[config.mk]
export PLATFORM = asap7
export DESIGN_NAME = hbus_wrreg_stm
export DESIGN_NICKNAME = d
export VERILOG_FILES = /design/src/rtl/hbus_wrreg_stm.sv
export SDC_FILE = /design/constraint.sdc
export NUM_CORES = 1
export LEC_CHECK = 0
export BUFFER_PORTS_ARGS = -buffer_cell BUFx2_ASAP7_75t_R
export CORE_MARGIN = 2
export CORE_UTILIZATION = 60
export CORNER = BC
export CTS_CLUSTER_DIAMETER = 15
export DETAILED_ROUTE_END_ITERATION = 7
export PLACE_DENSITY = 0.86
export SYNTH_ARGS = -nofsm -noshare
export SYNTH_HDL_FRONTEND = slang
export SYNTH_SLANG_ARGS = --single-unit
[constraint.sdc]
# times in ps, capacitances in fF
create_clock -name clk -period 420 [get_ports clk]
set_input_delay 105 -clock clk [delete_from_list [all_inputs] [get_ports clk]]
set_output_delay 105 -clock clk [all_outputs]
set_load 10 [all_outputs]
[src/rtl/hbus_wrreg_stm.sv]
// rtl/hbus_wrreg_stm.sv - HyperBus register-write sequencer (WRREG leg of the top-level STM)
module hbus_wrreg_stm #(
   parameter int CSS_CYC = 1,
   parameter int CSH_CYC = 1,
   parameter int RWR_CYC = 3
) (
   input  logic        clk,
   input  logic        rst,
   input  logic        stm_start,
   output logic        stm_end,
   input  logic [47:0] casig,
   input  logic [15:0] regdata,
   output logic        oe,
   output logic        oe_clk,
   output logic        csn,
   output logic [15:0] datain
);

   localparam logic [3:0] S_IDLE = 4'd0;
   localparam logic [3:0] S_CSS  = 4'd1;
   localparam logic [3:0] S_CA0  = 4'd2;
   localparam logic [3:0] S_CA1  = 4'd3;
   localparam logic [3:0] S_CA2  = 4'd4;
   localparam logic [3:0] S_DATA = 4'd5;
   localparam logic [3:0] S_CSH  = 4'd6;
   localparam logic [3:0] S_RWR  = 4'd7;
   localparam logic [3:0] S_DONE = 4'd8;

   localparam logic [3:0] CSS_LD = 4'(CSS_CYC);
   localparam logic [3:0] CSH_LD = 4'(CSH_CYC);
   localparam logic [3:0] RWR_LD = 4'(RWR_CYC);

   logic [3:0]  state_q, state_d;
   logic [3:0]  cnt_q, cnt_d;
   logic        start_prev_q;
   logic        abort_q, abort_d;
   logic [47:0] ca_q, ca_d;
   logic [15:0] wd_q, wd_d;
   logic        csn_q, csn_d;
   logic        oe_q, oe_d;
   logic        end_q, end_d;
   logic [15:0] din_q, din_d;
   logic        active;
   logic        abort_now;

   // Bus-owning states: a drop of stm_start here cuts the transfer short
   assign active = (state_q == S_CSS) || (state_q == S_CA0) || (state_q == S_CA1) ||
                   (state_q == S_CA2) || (state_q == S_DATA) || (state_q == S_CSH);
   assign abort_now = active && !stm_start;

   // Next-state, timer and latch logic
   always_comb begin
      state_d = state_q;
      cnt_d   = cnt_q;
      abort_d = abort_q;
      ca_d    = ca_q;
      wd_d    = wd_q;
      case (state_q)
         S_IDLE: begin
            // Only a genuine low-to-high transition starts a write
            if (stm_start && !start_prev_q) begin
               state_d = S_CSS;
               cnt_d   = CSS_LD;
               abort_d = 1'b0;
               ca_d    = {2'b01, casig[45:0]};
               wd_d    = regdata;
            end
         end
         S_CSS: begin
            if (cnt_q == 4'd1) state_d = S_CA0;
            else               cnt_d   = cnt_q - 4'd1;
         end
         S_CA0:  state_d = S_CA1;
         S_CA1:  state_d = S_CA2;
         S_CA2:  state_d = S_DATA;
         S_DATA: begin
            state_d = S_CSH;
            cnt_d   = CSH_LD;
         end
         S_CSH: begin
            if (cnt_q == 4'd1) begin
               state_d = S_RWR;
               cnt_d   = RWR_LD;
            end else begin
               cnt_d = cnt_q - 4'd1;
            end
         end
         S_RWR: begin
            // Recovery always runs to completion; a drop seen here skips DONE
            if (!stm_start) abort_d = 1'b1;
            if (cnt_q == 4'd1) state_d = (abort_q || !stm_start) ? S_IDLE : S_DONE;
            else               cnt_d   = cnt_q - 4'd1;
         end
         S_DONE: begin
            if (!stm_start) state_d = S_IDLE;
         end
         default: state_d = S_IDLE;
      endcase
      if (abort_now) begin
         state_d = S_RWR;
         cnt_d   = RWR_LD;
         abort_d = 1'b1;
      end
   end

   // Output decode; outputs trail the state by one cycle, except an abort releases the bus at once
   always_comb begin
      csn_d = 1'b1;
      oe_d  = 1'b0;
      end_d = 1'b0;
      din_d = 16'h0000;
      if (!abort_now) begin
         case (state_q)
            S_CSS, S_CSH: csn_d = 1'b0;
            S_CA0: begin
               csn_d = 1'b0;
               oe_d  = 1'b1;
               din_d = ca_q[47:32];
            end
            S_CA1: begin
               csn_d = 1'b0;
               oe_d  = 1'b1;
               din_d = ca_q[31:16];
            end
            S_CA2: begin
               csn_d = 1'b0;
               oe_d  = 1'b1;
               din_d = ca_q[15:0];
            end
            S_DATA: begin
               csn_d = 1'b0;
               oe_d  = 1'b1;
               din_d = wd_q;
            end
            S_DONE:  end_d = 1'b1;
            default: ;
         endcase
      end
   end

   // State and output registers; start_prev resets high so a held request cannot fire after reset
   always_ff @(posedge clk) begin
      if (rst) begin
         state_q      <= S_IDLE;
         cnt_q        <= 4'd0;
         start_prev_q <= 1'b1;
         abort_q      <= 1'b0;
         ca_q         <= 48'h0;
         wd_q         <= 16'h0;
         csn_q        <= 1'b1;
         oe_q         <= 1'b0;
         end_q        <= 1'b0;
         din_q        <= 16'h0;
      end else begin
         state_q      <= state_d;
         cnt_q        <= cnt_d;
         start_prev_q <= stm_start;
         abort_q      <= abort_d;
         ca_q         <= ca_d;
         wd_q         <= wd_d;
         csn_q        <= csn_d;
         oe_q         <= oe_d;
         end_q        <= end_d;
         din_q        <= din_d;
      end
   end

   assign csn     = csn_q;
   assign oe      = oe_q;
   assign oe_clk  = oe_q;
   assign stm_end = end_q;
   assign datain  = din_q;

endmodule

==> summary.md, run 1 <==
| Metric | Value |
|---|---|
| Reg2reg path depth | 6 |
| P_sw | roughly 0.38 mW |
| CTS buffer count | 9 |
| IO Count | 87 |
| Tot Pwr | approximately 1.0 mW |
| First-pass GRT wire length | 1.85 mm |
| # Post-CTS Setup Buffers | 0 |
| M4 Usage GRT | roughly 2.8% |
| Startpoint Class | flop |
| Antenna cells | 0 |
| Worst r2r src | state_q[1]$_SDFFE_PP0P_ |
| Slew headroom | roughly 50% |
| Global Route Usage Sum | ~7.2% |
| FFs w/ async S/R, synth | 0% |
| Vias in the first global route | 3757 |
| Critical path class | reg2reg |
| M2 usage | 15.7% |
| TNS Setup | 0 ps |
| Leakage | 39.7 nW |
| Gate power share | between 30% and 40% |
| Max FO, Critical Path | between 50 and 60 |
| CP startpoint | state_q[1]$_SDFFE_PP0P_ |
| Register bit total from synthesis | 92 |
| Post-Route Utilization | between 60% and 70% |
| Final wirelength | roughly 1.2 mm |
| Synth top area cells | DFFHQNx1 (46%), OA211x2 (13%), NAND2x1 (10%), OAI22x1 (7.4%), BUFx2 (4.0%) |
| Register share of total power | a little over two fifths |
| Post-Syn Nets | ~480 |
| YS warnings | 1 |
| Die Ht | between 10 and 15 um |
| RSZ-0062 raised after global routing | false |
| Final worst-path cycle share | 70.8% |
| Deepest clock path buffer count | 2 |
| Reg2reg end | ca_q[29]$_SDFFE_PP0P_ |
| Flop2flop setup slack | 123 ps |
| Detail-routed via count per cell | between 7 and 8 |
| Post-DR wirelength/cell | 2.12 um |
| Power per cell area | between 15000 and 20000 nW/um^2 |
| Drt first-iter violations | around 140 |
| Fin crit period | approximately 300 ps |
| Final Hold Viols | 0 |
| DP HPWL | 834 um |
| TritonCTS clock tree | done |
| Worst EP required | 460 ps |
| Max H-tree Level | 3 |
| Gr busiest metal | M2 |
| IO buf count | 84 |
| Final ANT Viol Nets | 0 |
| CP Capture Type | flop |
| Grt total ovfl | 0 |
| Final setup violation count | 0 |
| Setup crit end | ca_q[29]$_SDFFE_PP0P_ |
| Largest area contributor in the netlist | DFFHQNx1 |
| Mapped cell area | 58.9 um^2 |
| Clock transition at the registers of the reported paths | between 30 and 40 ps |
| CTS resizes | 0 |
| Synth Instances | 414 |
| Status | completed |
| Slew Limit Fails | 0 |
| Drt drc | 0 |
| Max-capacitance violation count | 0 |
| Register area share after synthesis | a little under half |
| Area Growth Syn to Fin | 13.3% |
| Syn avg cell area | approximately 0.14 um^2 |
| Area share of the largest cell type after synthesis | a little under half |
| Hold_sp | ca_q[46]$_SDFFE_PP0P_ |
| GPL Wtd Cong | ~0.54 |
| Die ar. | between 150 and 200 um^2 |
| Fill cells | between 400 and 500 |
| Clock root cell | BUFx2 |
| Most numerous cell in the Yosys netlist | DFFHQNx1 |
| Via count | 4025 |
| Fmax | ~3400 MHz |
| DRT Pass-1 Iters | 4 |
| Die width | 13.9 um |
| Post-CTS Hold Buffers | 0 |
| Clock Power Share | 21.2% |
| Hold Crit Depth | 1 |
| Worst slew pin tran | 159 ps |
| Skew final | slightly above 5 ps |
| Ratio of cells with drive above 1 in the final layout | a little over two fifths |
| VDD IR max | 0.00736 V |
| Layout net count | approximately 540 |
| CTS sink cnt | 92 |
| Clk Latency, worst-skew pair | approximately 51 ps |
| M3 Usage GRT | 13.5% |
| Core area | roughly 96 um^2 |
| Largest net degree at the start of global routing | 69 |
| # rows | 36 |
| CP arrival | between 300 and 400 ps |
| Min-Delay Path Class | reg2reg |
| Net Sw Frac | between 30% and 40% |
| Post-synth top cells | DFFHQNx1 (92), NAND2x1 (68), OA211x2 (67) |
| Initial Util | 61.7% |
| Post-synthesis cell type count | 33 |
| Cell internal pwr | about 0.66 mW |
| Most used DFF post-synth | DFFHQNx1 |
placed cells by master (no fill, tap or decap), types with 2 or more instances in the layout:
cell type  netlist  routed
INVx1           32      32
OA21x2          19      19
BUFx6f           4       2
AND3x1           6       6
OR3x1            8       7
DFFHQNx1        92      92
AO21x1           7       7
AND4x1           4       4
AOI211x1         2       2
AND2x2           6       6
OAI22x1         30      30
OAI21x1          4       4
NOR2x1           4       4
BUFx4f           2       2
NOR3x1           2       2
BUFx2           32      93
OR4x1            5       5
XOR2x2           2       2
NAND2x1         68      68
AOI21x1          3       3
AO32x1           2       2
OR5x1            2       2
OA211x2         67      67
OR2x2            2       2
registers in the layout, indices dropped and copies added, names as in the netlist:
register      count
start_prev_q      1
oe                1
stm_end           1
csn               1
cnt_q             4
state_q           4
datain           16
ca_q             47
abort_q           1
wd_q             16
power by group through the flow:
stage / Combinational, mW / Sequential, mW / Clock, mW
2_1_floorplan: 0.370 / 0.446 / 0
3_3_place_gp: 0.359 / 0.463 / 0
3_5_place_dp: 0.363 / 0.464 / 0
4_1_cts: 0.366 / 0.451 / 0.220
5_1_grt: 0.383 / 0.455 / 0.229
6_report: 0.367 / 0.451 / 0.220
area by class of cell:
cell class	instances	area, um^2	area share [%]
well taps	72	2.10	3.14
multi-input cells	251	27.5	41.2
flip-flops and latches	92	26.8	40.2
inverters	33	1.46	2.18
clock buffers	13	1.56	2.34
clock inverters	3	0.787	1.18
repair buffers	87	6.50	9.74
logic make-up (layout without fill, tap and decap cells):
| group | Yosys count | in the layout | synth area share (%) |
|---|---|---|---|
| AO/OA/AOI/OAI | 138 | 138 | 28.8 |
| XOR/XNOR | 3 | 3 | 0.816 |
| adder cells (fa/ha/maj) | 1 | 1 | 0.223 |
| buffers and inverters | 71 | 136 | 7.82 |
| flip-flops | 92 | 92 | 45.5 |
| AND/OR/NAND/NOR | 109 | 109 | 16.8 |
metrics by stage:
step	cells	area (um^2)	setup slack [ps]	hold WS [ps]
floorplan	414	58.9	157	37.7
global placement	535	64.4	110	38.8
detailed placement	535	64.4	109	39.3
CTS	551	66.8	136	40.8
global route	551	66.8	109	42.6
finish	551	66.8	123	41.3
per-layer routing:
metal	up-vias	part of all wire, %	routed length, um
M7	-	0	0
M6	0	0	0
M5	0	6.0	70
M4	56	9.8	114
M3	240	47	543
M2	2143	37	437
M1	1586	-	-
worst min path at each step:
stage                                  endpoint  slack (ps)
after detailed placement  ca_q[46]$_SDFFE_PP0P_          39
after global routing      ca_q[46]$_SDFFE_PP0P_          43
after floorplan           ca_q[46]$_SDFFE_PP0P_          38
after global placement    ca_q[46]$_SDFFE_PP0P_          39
after CTS                 ca_q[46]$_SDFFE_PP0P_          41
final                     ca_q[46]$_SDFFE_PP0P_          41
worst max-delay path, stage by stage (launching register included):
cell and delay, ps:
DFFHQNx1 75, NAND2x1 26, OR2x2 24, OR3x4 66, BUFx6f 37, NAND2x1 15, OA211x2 21
Note: power is estimated with default switching activity, not from simulation.
==> inputs of run 2 (changes only) <==
Settings changed: ABC_AREA from default to 1, CORE_UTILIZATION 60 to 56, PLACE_DENSITY 0.86 to 0.81.
Clock period 420 ps to 280 ps, I/O delays scaled along.
==> summary.md, run 2 <==
| Metric | Value |
|---|---|
| Clock transition at the registers of the reported paths | 33 ps (was 34 ps) |
| Worst path top cell family by delay | simple AND/OR/NAND/NOR gates (unchanged) |
| Largest register FFs | 47 (unchanged) |
| Worst slew pin tran | 90.1 ps (was 159 ps) |
| RSZ-0062 raised after global routing | false (unchanged) |
| Max FO, Critical Path | 62 (was 58) |
| Power per cell area | 24300 nW/um^2 (was 15600 nW/um^2) |
| Max-capacitance violation count | 0 (unchanged) |
| Status | completed (unchanged) |
| Initial Util | 58.0% (was 61.7%) |
| Worst path cell trace | NAND2x2 -> INVx3 -> NAND2x2 -> INVx3 -> NAND2x2 -> INVx5 -> OA21x2 (was NAND2x1 -> OR2x2 -> OR3x4 -> BUFx6f -> NAND2x1 -> OA211x2) |
| Multi-input logic area | 27.5 um^2 (about the same) |
| Slew Limit Fails | 0 (unchanged) |
| Reg2reg path depth | 7 (was 6) |
| Largest net degree at the start of global routing | 68 (was 69) |
| Ratio of cells with drive above 1 in the final layout | 47.1% (was 43.4%) |
| Fmax | 3860 MHz (was 3360 MHz) |
| Hold_sp | rst (was ca_q[46]$_SDFFE_PP0P_) |
| Post-synth top cells | OA21x2 (139), INVx1 (99), DFFHQNx1 (92) (was DFFHQNx1 (92), NAND2x1 (68), OA211x2 (67)) |
| Clk Latency, worst-skew pair | 50 ps (was 51 ps) |
| CP arrival | 309 ps (was 338 ps) |
| Synth Instances | 485 (was 414) |
| Fill cells | 537 (was 496) |
| Placed Area | 68.0 um^2 (was 64.4 um^2) |
| Largest area contributor in the netlist | DFFHQNx1 (unchanged) |
| IO buf count | 84 (unchanged) |
| Mapped cell area | 62.1 um^2 (was 58.9 um^2) |
| DP HPWL | 915 um (was 834 um) |
| Buffers and inverters on the worst path | 3 (was 1) |
| VDD IR max | 0.00963 V (was 0.00736 V) |
| Deepest clock path buffer count | 2 (unchanged) |
| Final setup violation count | 0 (unchanged) |
| Slew headroom | 71.9% (was 50.3%) |
| Post-Syn Nets | 552 (was 481) |
| FFs w/ async S/R, synth | 0% (unchanged) |
| Layout net count | 623 (was 541) |
| Post-Route Utilization | 66.4% (was 69.9%) |
| First-pass GRT wire length | 1.99 mm (was 1.85 mm) |
| # Post-CTS Setup Buffers | 0 (unchanged) |
| CP peak stage delay | 62 ps (was 75 ps) |
| TNS Setup | 0 ps (unchanged) |
| Commonest non-fill, non-tap cell in the layout | OA21x2 (was BUFx2) |
| Startpoint Class | flop (unchanged) |
| Die width | 14.5 um (was 13.9 um) |
| Register area share after synthesis | 43.2% (was 45.5%) |
| Grt total ovfl | 0 (unchanged) |
| # rows | 38 (was 36) |
| CP startpoint | state_q[0]$_SDFFE_PP0P_ (was state_q[1]$_SDFFE_PP0P_) |
| Critical path class | reg2reg (unchanged) |
| Antenna cells | 0 (unchanged) |
| CTS sink cnt | 92 (unchanged) |
| Post-DR wirelength/cell | 1.95 um (was 2.12 um) |
| Synth top area cells | DFFHQNx1 (43%), OA21x2 (23%), INVx1 (7.0%), AO32x1 (5.8%), NAND2x1 (3.4%) (was DFFHQNx1 (46%), OA211x2 (13%), NAND2x1 (10%), OAI22x1 (7.4%), BUFx2 (4.0%)) |
| TritonCTS clock tree | done (unchanged) |
| Detail-routed via count per cell | 6.71 (was 7.30) |
| Die Ht | 14.5 um (was 13.9 um) |
| Most flops, register | ca_q (unchanged) |
| Slowest cell on crit path | DFFHQNx1 (unchanged) |
| YS warnings | 1 (unchanged) |
| Skew final | 4.34 ps (was 5.17 ps) |
| Drt drc | 0 (unchanged) |
| Final Hold Viols | 0 (unchanged) |
| Worst r2r src | state_q[0]$_SDFFE_PP0P_ (was state_q[1]$_SDFFE_PP0P_) |
| Worst EP required | 330 ps (was 460 ps) |
| Via count | 4272 (was 4025) |
| Post-route cell area | 71.0 um^2 (was 66.8 um^2) |
| Post-CTS Hold Buffers | 0 (unchanged) |
| Reg area | 26.8 um^2 (unchanged) |
| Post-synthesis cell type count | 24 (was 33) |
| Drt first-iter violations | 114 (was 136) |
| Register bit total from synthesis | 92 (unchanged) |
| Final worst-path cycle share | 92.6% (was 70.8%) |
| Hold Crit Depth | 2 (was 1) |
| Vias in the first global route | 4090 (was 3757) |
| CP Capture Type | flop (unchanged) |
| Final ANT Viol Nets | 0 (unchanged) |
| Most frequent CP cell | NAND2x2 (was NAND2x1) |
| Flop2flop setup slack | 21 ps (was 123 ps) |
| Final wirelength | 1.24 mm (was 1.17 mm) |
| Die ar. | 211 um^2 (was 193 um^2) |
| DRT Pass-1 Iters | 4 (unchanged) |
| Leakage | 44.9 nW (was 39.7 nW) |
| Global Route Usage Sum | 7.14% (was 7.22%) |
| GPL Wtd Cong | 0.537 (was 0.544) |
| Max H-tree Level | 3 (unchanged) |
| Most used DFF post-synth | DFFHQNx1 (unchanged) |
| Min-Delay Path Class | in2reg (was reg2reg) |
| CTS buffer count | 9 (unchanged) |
| Area share of the largest cell type after synthesis | 43.2% (was 45.5%) |
| Syn avg cell area | 0.128 um^2 (was 0.142 um^2) |
| Most numerous cell in the Yosys netlist | OA21x2 (was DFFHQNx1) |
| Fin crit period | 259 ps (was 297 ps) |
| Commonest cells after routing, fill and taps aside | OA21x2 (139), INVx1 (99), BUFx2 (94) (was BUFx2 (93), DFFHQNx1 (92), NAND2x1 (68)) |
| IO Count | 87 (unchanged) |
| Core area | 107 um^2 (was 95.5 um^2) |
| Clock root cell | BUFx2 (unchanged) |
| CTS resizes | 0 (unchanged) |
| Crit path depth | 7 (was 6) |
| Area Growth Syn to Fin | 14.4% (was 13.3%) |
==> run 2: power breakdown <==
part,total (mW),internal [mW],switching (mW)
registers,0.642,0.606,0.0361
logic,0.680,0.255,0.425
clock network,0.405,0.224,0.182
==> run 2: final cells by class <==
class / count / share of cell area [%]
flip-flops and latches: 92 / 37.8
clock buffers: 14 / 3.21
well taps: 76 / 3.12
multi-input cells: 260 / 38.7
repair buffers: 91 / 9.74
inverters: 102 / 6.45
clock inverters: 2 / 0.945
==> run 2: metrics by stage <==
| step | total power [mW] | cells | setup slack, ps | hold WS (ps) |
|---|---|---|---|---|
| after floorplan | 1.29 | 485 | 76.1 | 43.8 |
| after global placement | 1.33 | 621 | 29.6 | 45.5 |
| after detailed placement | 1.34 | 621 | 26.3 | 45.5 |
| after CTS | 1.73 | 637 | 26.8 | 31.2 |
| after global routing | 1.78 | 637 | 11.6 | 29.6 |
| final | 1.73 | 637 | 20.8 | 32.8 |
==> run 2: cells by family (layout without fill, tap and decap cells) <==
family,count (synthesis),after routing,share of synthesized area (%)
AO/OA/AOI/OAI,195,195,33.2
buffers and inverters,133,209,12.5
flip-flops,92,92,43.2
XOR/XNOR,3,3,0.775
AND/OR/NAND/NOR,62,62,10.4
==> run 2: final timing paths <==
path                                end
setup / recovery  ca_q[28]$_SDFFE_PP0P_
hold / removal    cnt_q[1]$_SDFFE_PP0P_
setup reg to reg  ca_q[28]$_SDFFE_PP0P_
hold reg to reg    wd_q[4]$_SDFFE_PP0P_
==> run 2: routing by layer <==
metal | track usage [%] | up-vias | wire, um
M7 | 0 | - | 0
M6 | 0 | 0 | 0
M5 | 2.38 | 0 | 58
M4 | 2.49 | 60 | 109
M3 | 15.1 | 243 | 632
M2 | 14.6 | 2230 | 443
M1 | - | 1739 | -
==> inputs of run 3 (changes only) <==
Settings changed: CTS_BUF_LIST from default to BUFx8_ASAP7_75t_R BUFx16f_ASAP7_75t_R.
==> summary.md, run 3 (synthesis gave the netlist of run 2 again) <==
| Metric | Value |
|---|---|
| Final setup violation count | 0 (unchanged) |
| Startpoint Class | flop (unchanged) |
| Max-capacitance violation count | 0 (unchanged) |
| Slew Limit Fails | 0 (unchanged) |
| Power per cell area | 24700 nW/um^2 (was 24300 nW/um^2) |
| IO Count | 87 (unchanged) |
| Leakage | 45.3 nW (was 44.9 nW) |
| Multi-input logic area | 27.5 um^2 (unchanged) |
| Hold Crit Depth | 2 (unchanged) |
| Wl on M2 | 444 um (was 443 um) |
| Reg2reg path depth | 7 (unchanged) |
| CTS buffer count | 9 (unchanged) |
| Detail-routed via count per cell | 6.69 (was 6.71) |
| Die ar. | 211 um^2 (unchanged) |
| Worst r2r src | state_q[0]$_SDFFE_PP0P_ (unchanged) |
| CTS resizes | 0 (unchanged) |
| Hold_ws | 42.4 ps (was 32.8 ps) |
| Initial Util | 58.0% (unchanged) |
| GPL Wtd Cong | 0.537 (unchanged) |
| VDD IR max | 0.0101 V (was 0.00963 V) |
| Deepest clock path buffer count | 2 (unchanged) |
| Fill cells | 545 (was 537) |
| Clock root cell | BUFx8 (was BUFx2) |
| Drt first-iter violations | 127 (was 114) |
| Die width | 14.5 um (unchanged) |
| TritonCTS clock tree | done (unchanged) |
| Fin crit period | 259 ps (about the same) |
| Post-CTS Hold Buffers | 0 (unchanged) |
| Clk Latency, worst-skew pair | 42 ps (was 50 ps) |
| CP Capture Type | flop (unchanged) |
| Critical path class | reg2reg (unchanged) |
| Ratio of cells with drive above 1 in the final layout | 46.9% (was 47.1%) |
| Skew final | 3.50 ps (was 4.34 ps) |
| Hold_sp | rst (unchanged) |
| Area Growth Syn to Fin | 14.9% (was 14.4%) |
| Status | completed (unchanged) |
| CP startpoint | state_q[0]$_SDFFE_PP0P_ (unchanged) |
| Vias in the first global route | 4058 (was 4090) |
| Drt drc | 0 (unchanged) |
| DP HPWL | 915 um (unchanged) |
| Final worst-path cycle share | 92.5% (was 92.6%) |
| Post-DR wirelength/cell | 1.95 um (about the same) |
| Slowest cell on crit path | DFFHQNx1 (unchanged) |
| M4 WL | 109 um (unchanged) |
| RSZ-0062 raised after global routing | false (unchanged) |
| Core area | 107 um^2 (unchanged) |
| Worst slew pin tran | 87.5 ps (was 90.1 ps) |
| Layout net count | 623 (unchanged) |
| Worst EP required | 320 ps (was 330 ps) |
| First-pass GRT wire length | 2.00 mm (was 1.99 mm) |
| DRT Pass-1 Iters | 3 (was 4) |
| Commonest cells after routing, fill and taps aside | OA21x2 (139), INVx1 (100), DFFHQNx1 (92) (was OA21x2 (139), INVx1 (99), BUFx2 (94)) |
| Commonest non-fill, non-tap cell in the layout | OA21x2 (unchanged) |
| Max FO, Critical Path | 62 (unchanged) |
| CP arrival | 299 ps (was 309 ps) |
| Largest register FFs | 47 (unchanged) |
| Final wirelength | 1.24 mm (about the same) |
| Most flops, register | ca_q (unchanged) |
| Worst path cell trace | NAND2x2 -> INVx3 -> NAND2x2 -> INVx3 -> NAND2x2 -> INVx5 -> OA21x2 (unchanged) |
| CP peak stage delay | 58 ps (was 62 ps) |
| Fmax | 3860 MHz (about the same) |
| Reg area | 26.8 um^2 (unchanged) |
| Clock transition at the registers of the reported paths | 16 ps (was 33 ps) |
| Global Route Usage Sum | 7.18% (was 7.14%) |
| IO buf count | 84 (unchanged) |
| Via count | 4260 (was 4272) |
| Final Hold Viols | 0 (unchanged) |
| CTS sink cnt | 92 (unchanged) |
| # rows | 38 (unchanged) |
| Largest net degree at the start of global routing | 68 (unchanged) |
| Most frequent CP cell | NAND2x2 (unchanged) |
| Grt total ovfl | 0 (unchanged) |
| # Post-CTS Setup Buffers | 0 (unchanged) |
| Final ANT Viol Nets | 0 (unchanged) |
| Antenna cells | 0 (unchanged) |
| Max H-tree Level | 3 (unchanged) |
| Min-Delay Path Class | in2reg (unchanged) |
| Die Ht | 14.5 um (unchanged) |
| WL M3 | 628 um (was 632 um) |
| Slew headroom | 72.7% (was 71.9%) |
| TNS Setup | 0 ps (unchanged) |
==> run 3: cell count changes in the layout (fill, tap and decap cells not counted), sizes merged <==
cell and delta:
BUF -2, INV +2
==> run 3: report_power, final <==
part	total, mW	internal [mW]	switching [mW]
combinational	0.680	0.255	0.425
clock	0.440	0.251	0.189
sequential	0.644	0.608	0.0358
==> run 3: path summary, 6_finish.rpt <==
check,to,slack [ps]
setup reg to reg,ca_q[2]$_SDFFE_PP0P_,21
hold / removal,state_q[0]$_SDFFE_PP0P_,42
setup / recovery,ca_q[2]$_SDFFE_PP0P_,21
hold reg to reg,wd_q[1]$_SDFFE_PP0P_,46
==> run 3: per-stage QoR <==
stage          power (mW)  util (%)  instances  cell area, um^2  worst slack (ps)
3_5_place_dp         1.34      63.6        621             68.0              26.3
3_3_place_gp         1.33      63.6        621             68.0              29.6
5_1_grt              1.82      66.7        637             71.3              11.3
4_1_cts              1.77      66.7        637             71.3              30.3
6_report             1.76      66.7        637             71.3              20.9
2_1_floorplan        1.29         -        485             62.1              76.1
==> run 3: area by class of cell <==
cell class                 count  area share (%)
multi-input combinational    260            38.5
clock inverter                 4            1.08
tap                           76            3.11
sequential                    92            37.6
inverter                     102            6.42
clock buffer                  12            3.56
timing repair buffer          91            9.69
==> run 3: metal layers <==
layer | part of all wire [%] | global-route usage [%] | vias to the layer above
M7 | 0 | 0 | -
M2 | 36 | 14.8 | 2230
M3 | 51 | 15.1 | 232
M4 | 8.8 | 2.68 | 59
M5 | 4.6 | 2.26 | 0
M6 | 0 | 0 | 0
M1 | - | - | 1739
==> run 3: worst max-delay path: cells and delay by family, from the launching register on <==
| family | cells | cell delay (ps) |
|---|---|---|
| buffers and inverters | 3 | 72 |
| AO/OA/AOI/OAI | 1 | 31 |
| AND/OR/NAND/NOR | 3 | 77 |
| flip-flops | 1 | 58 |
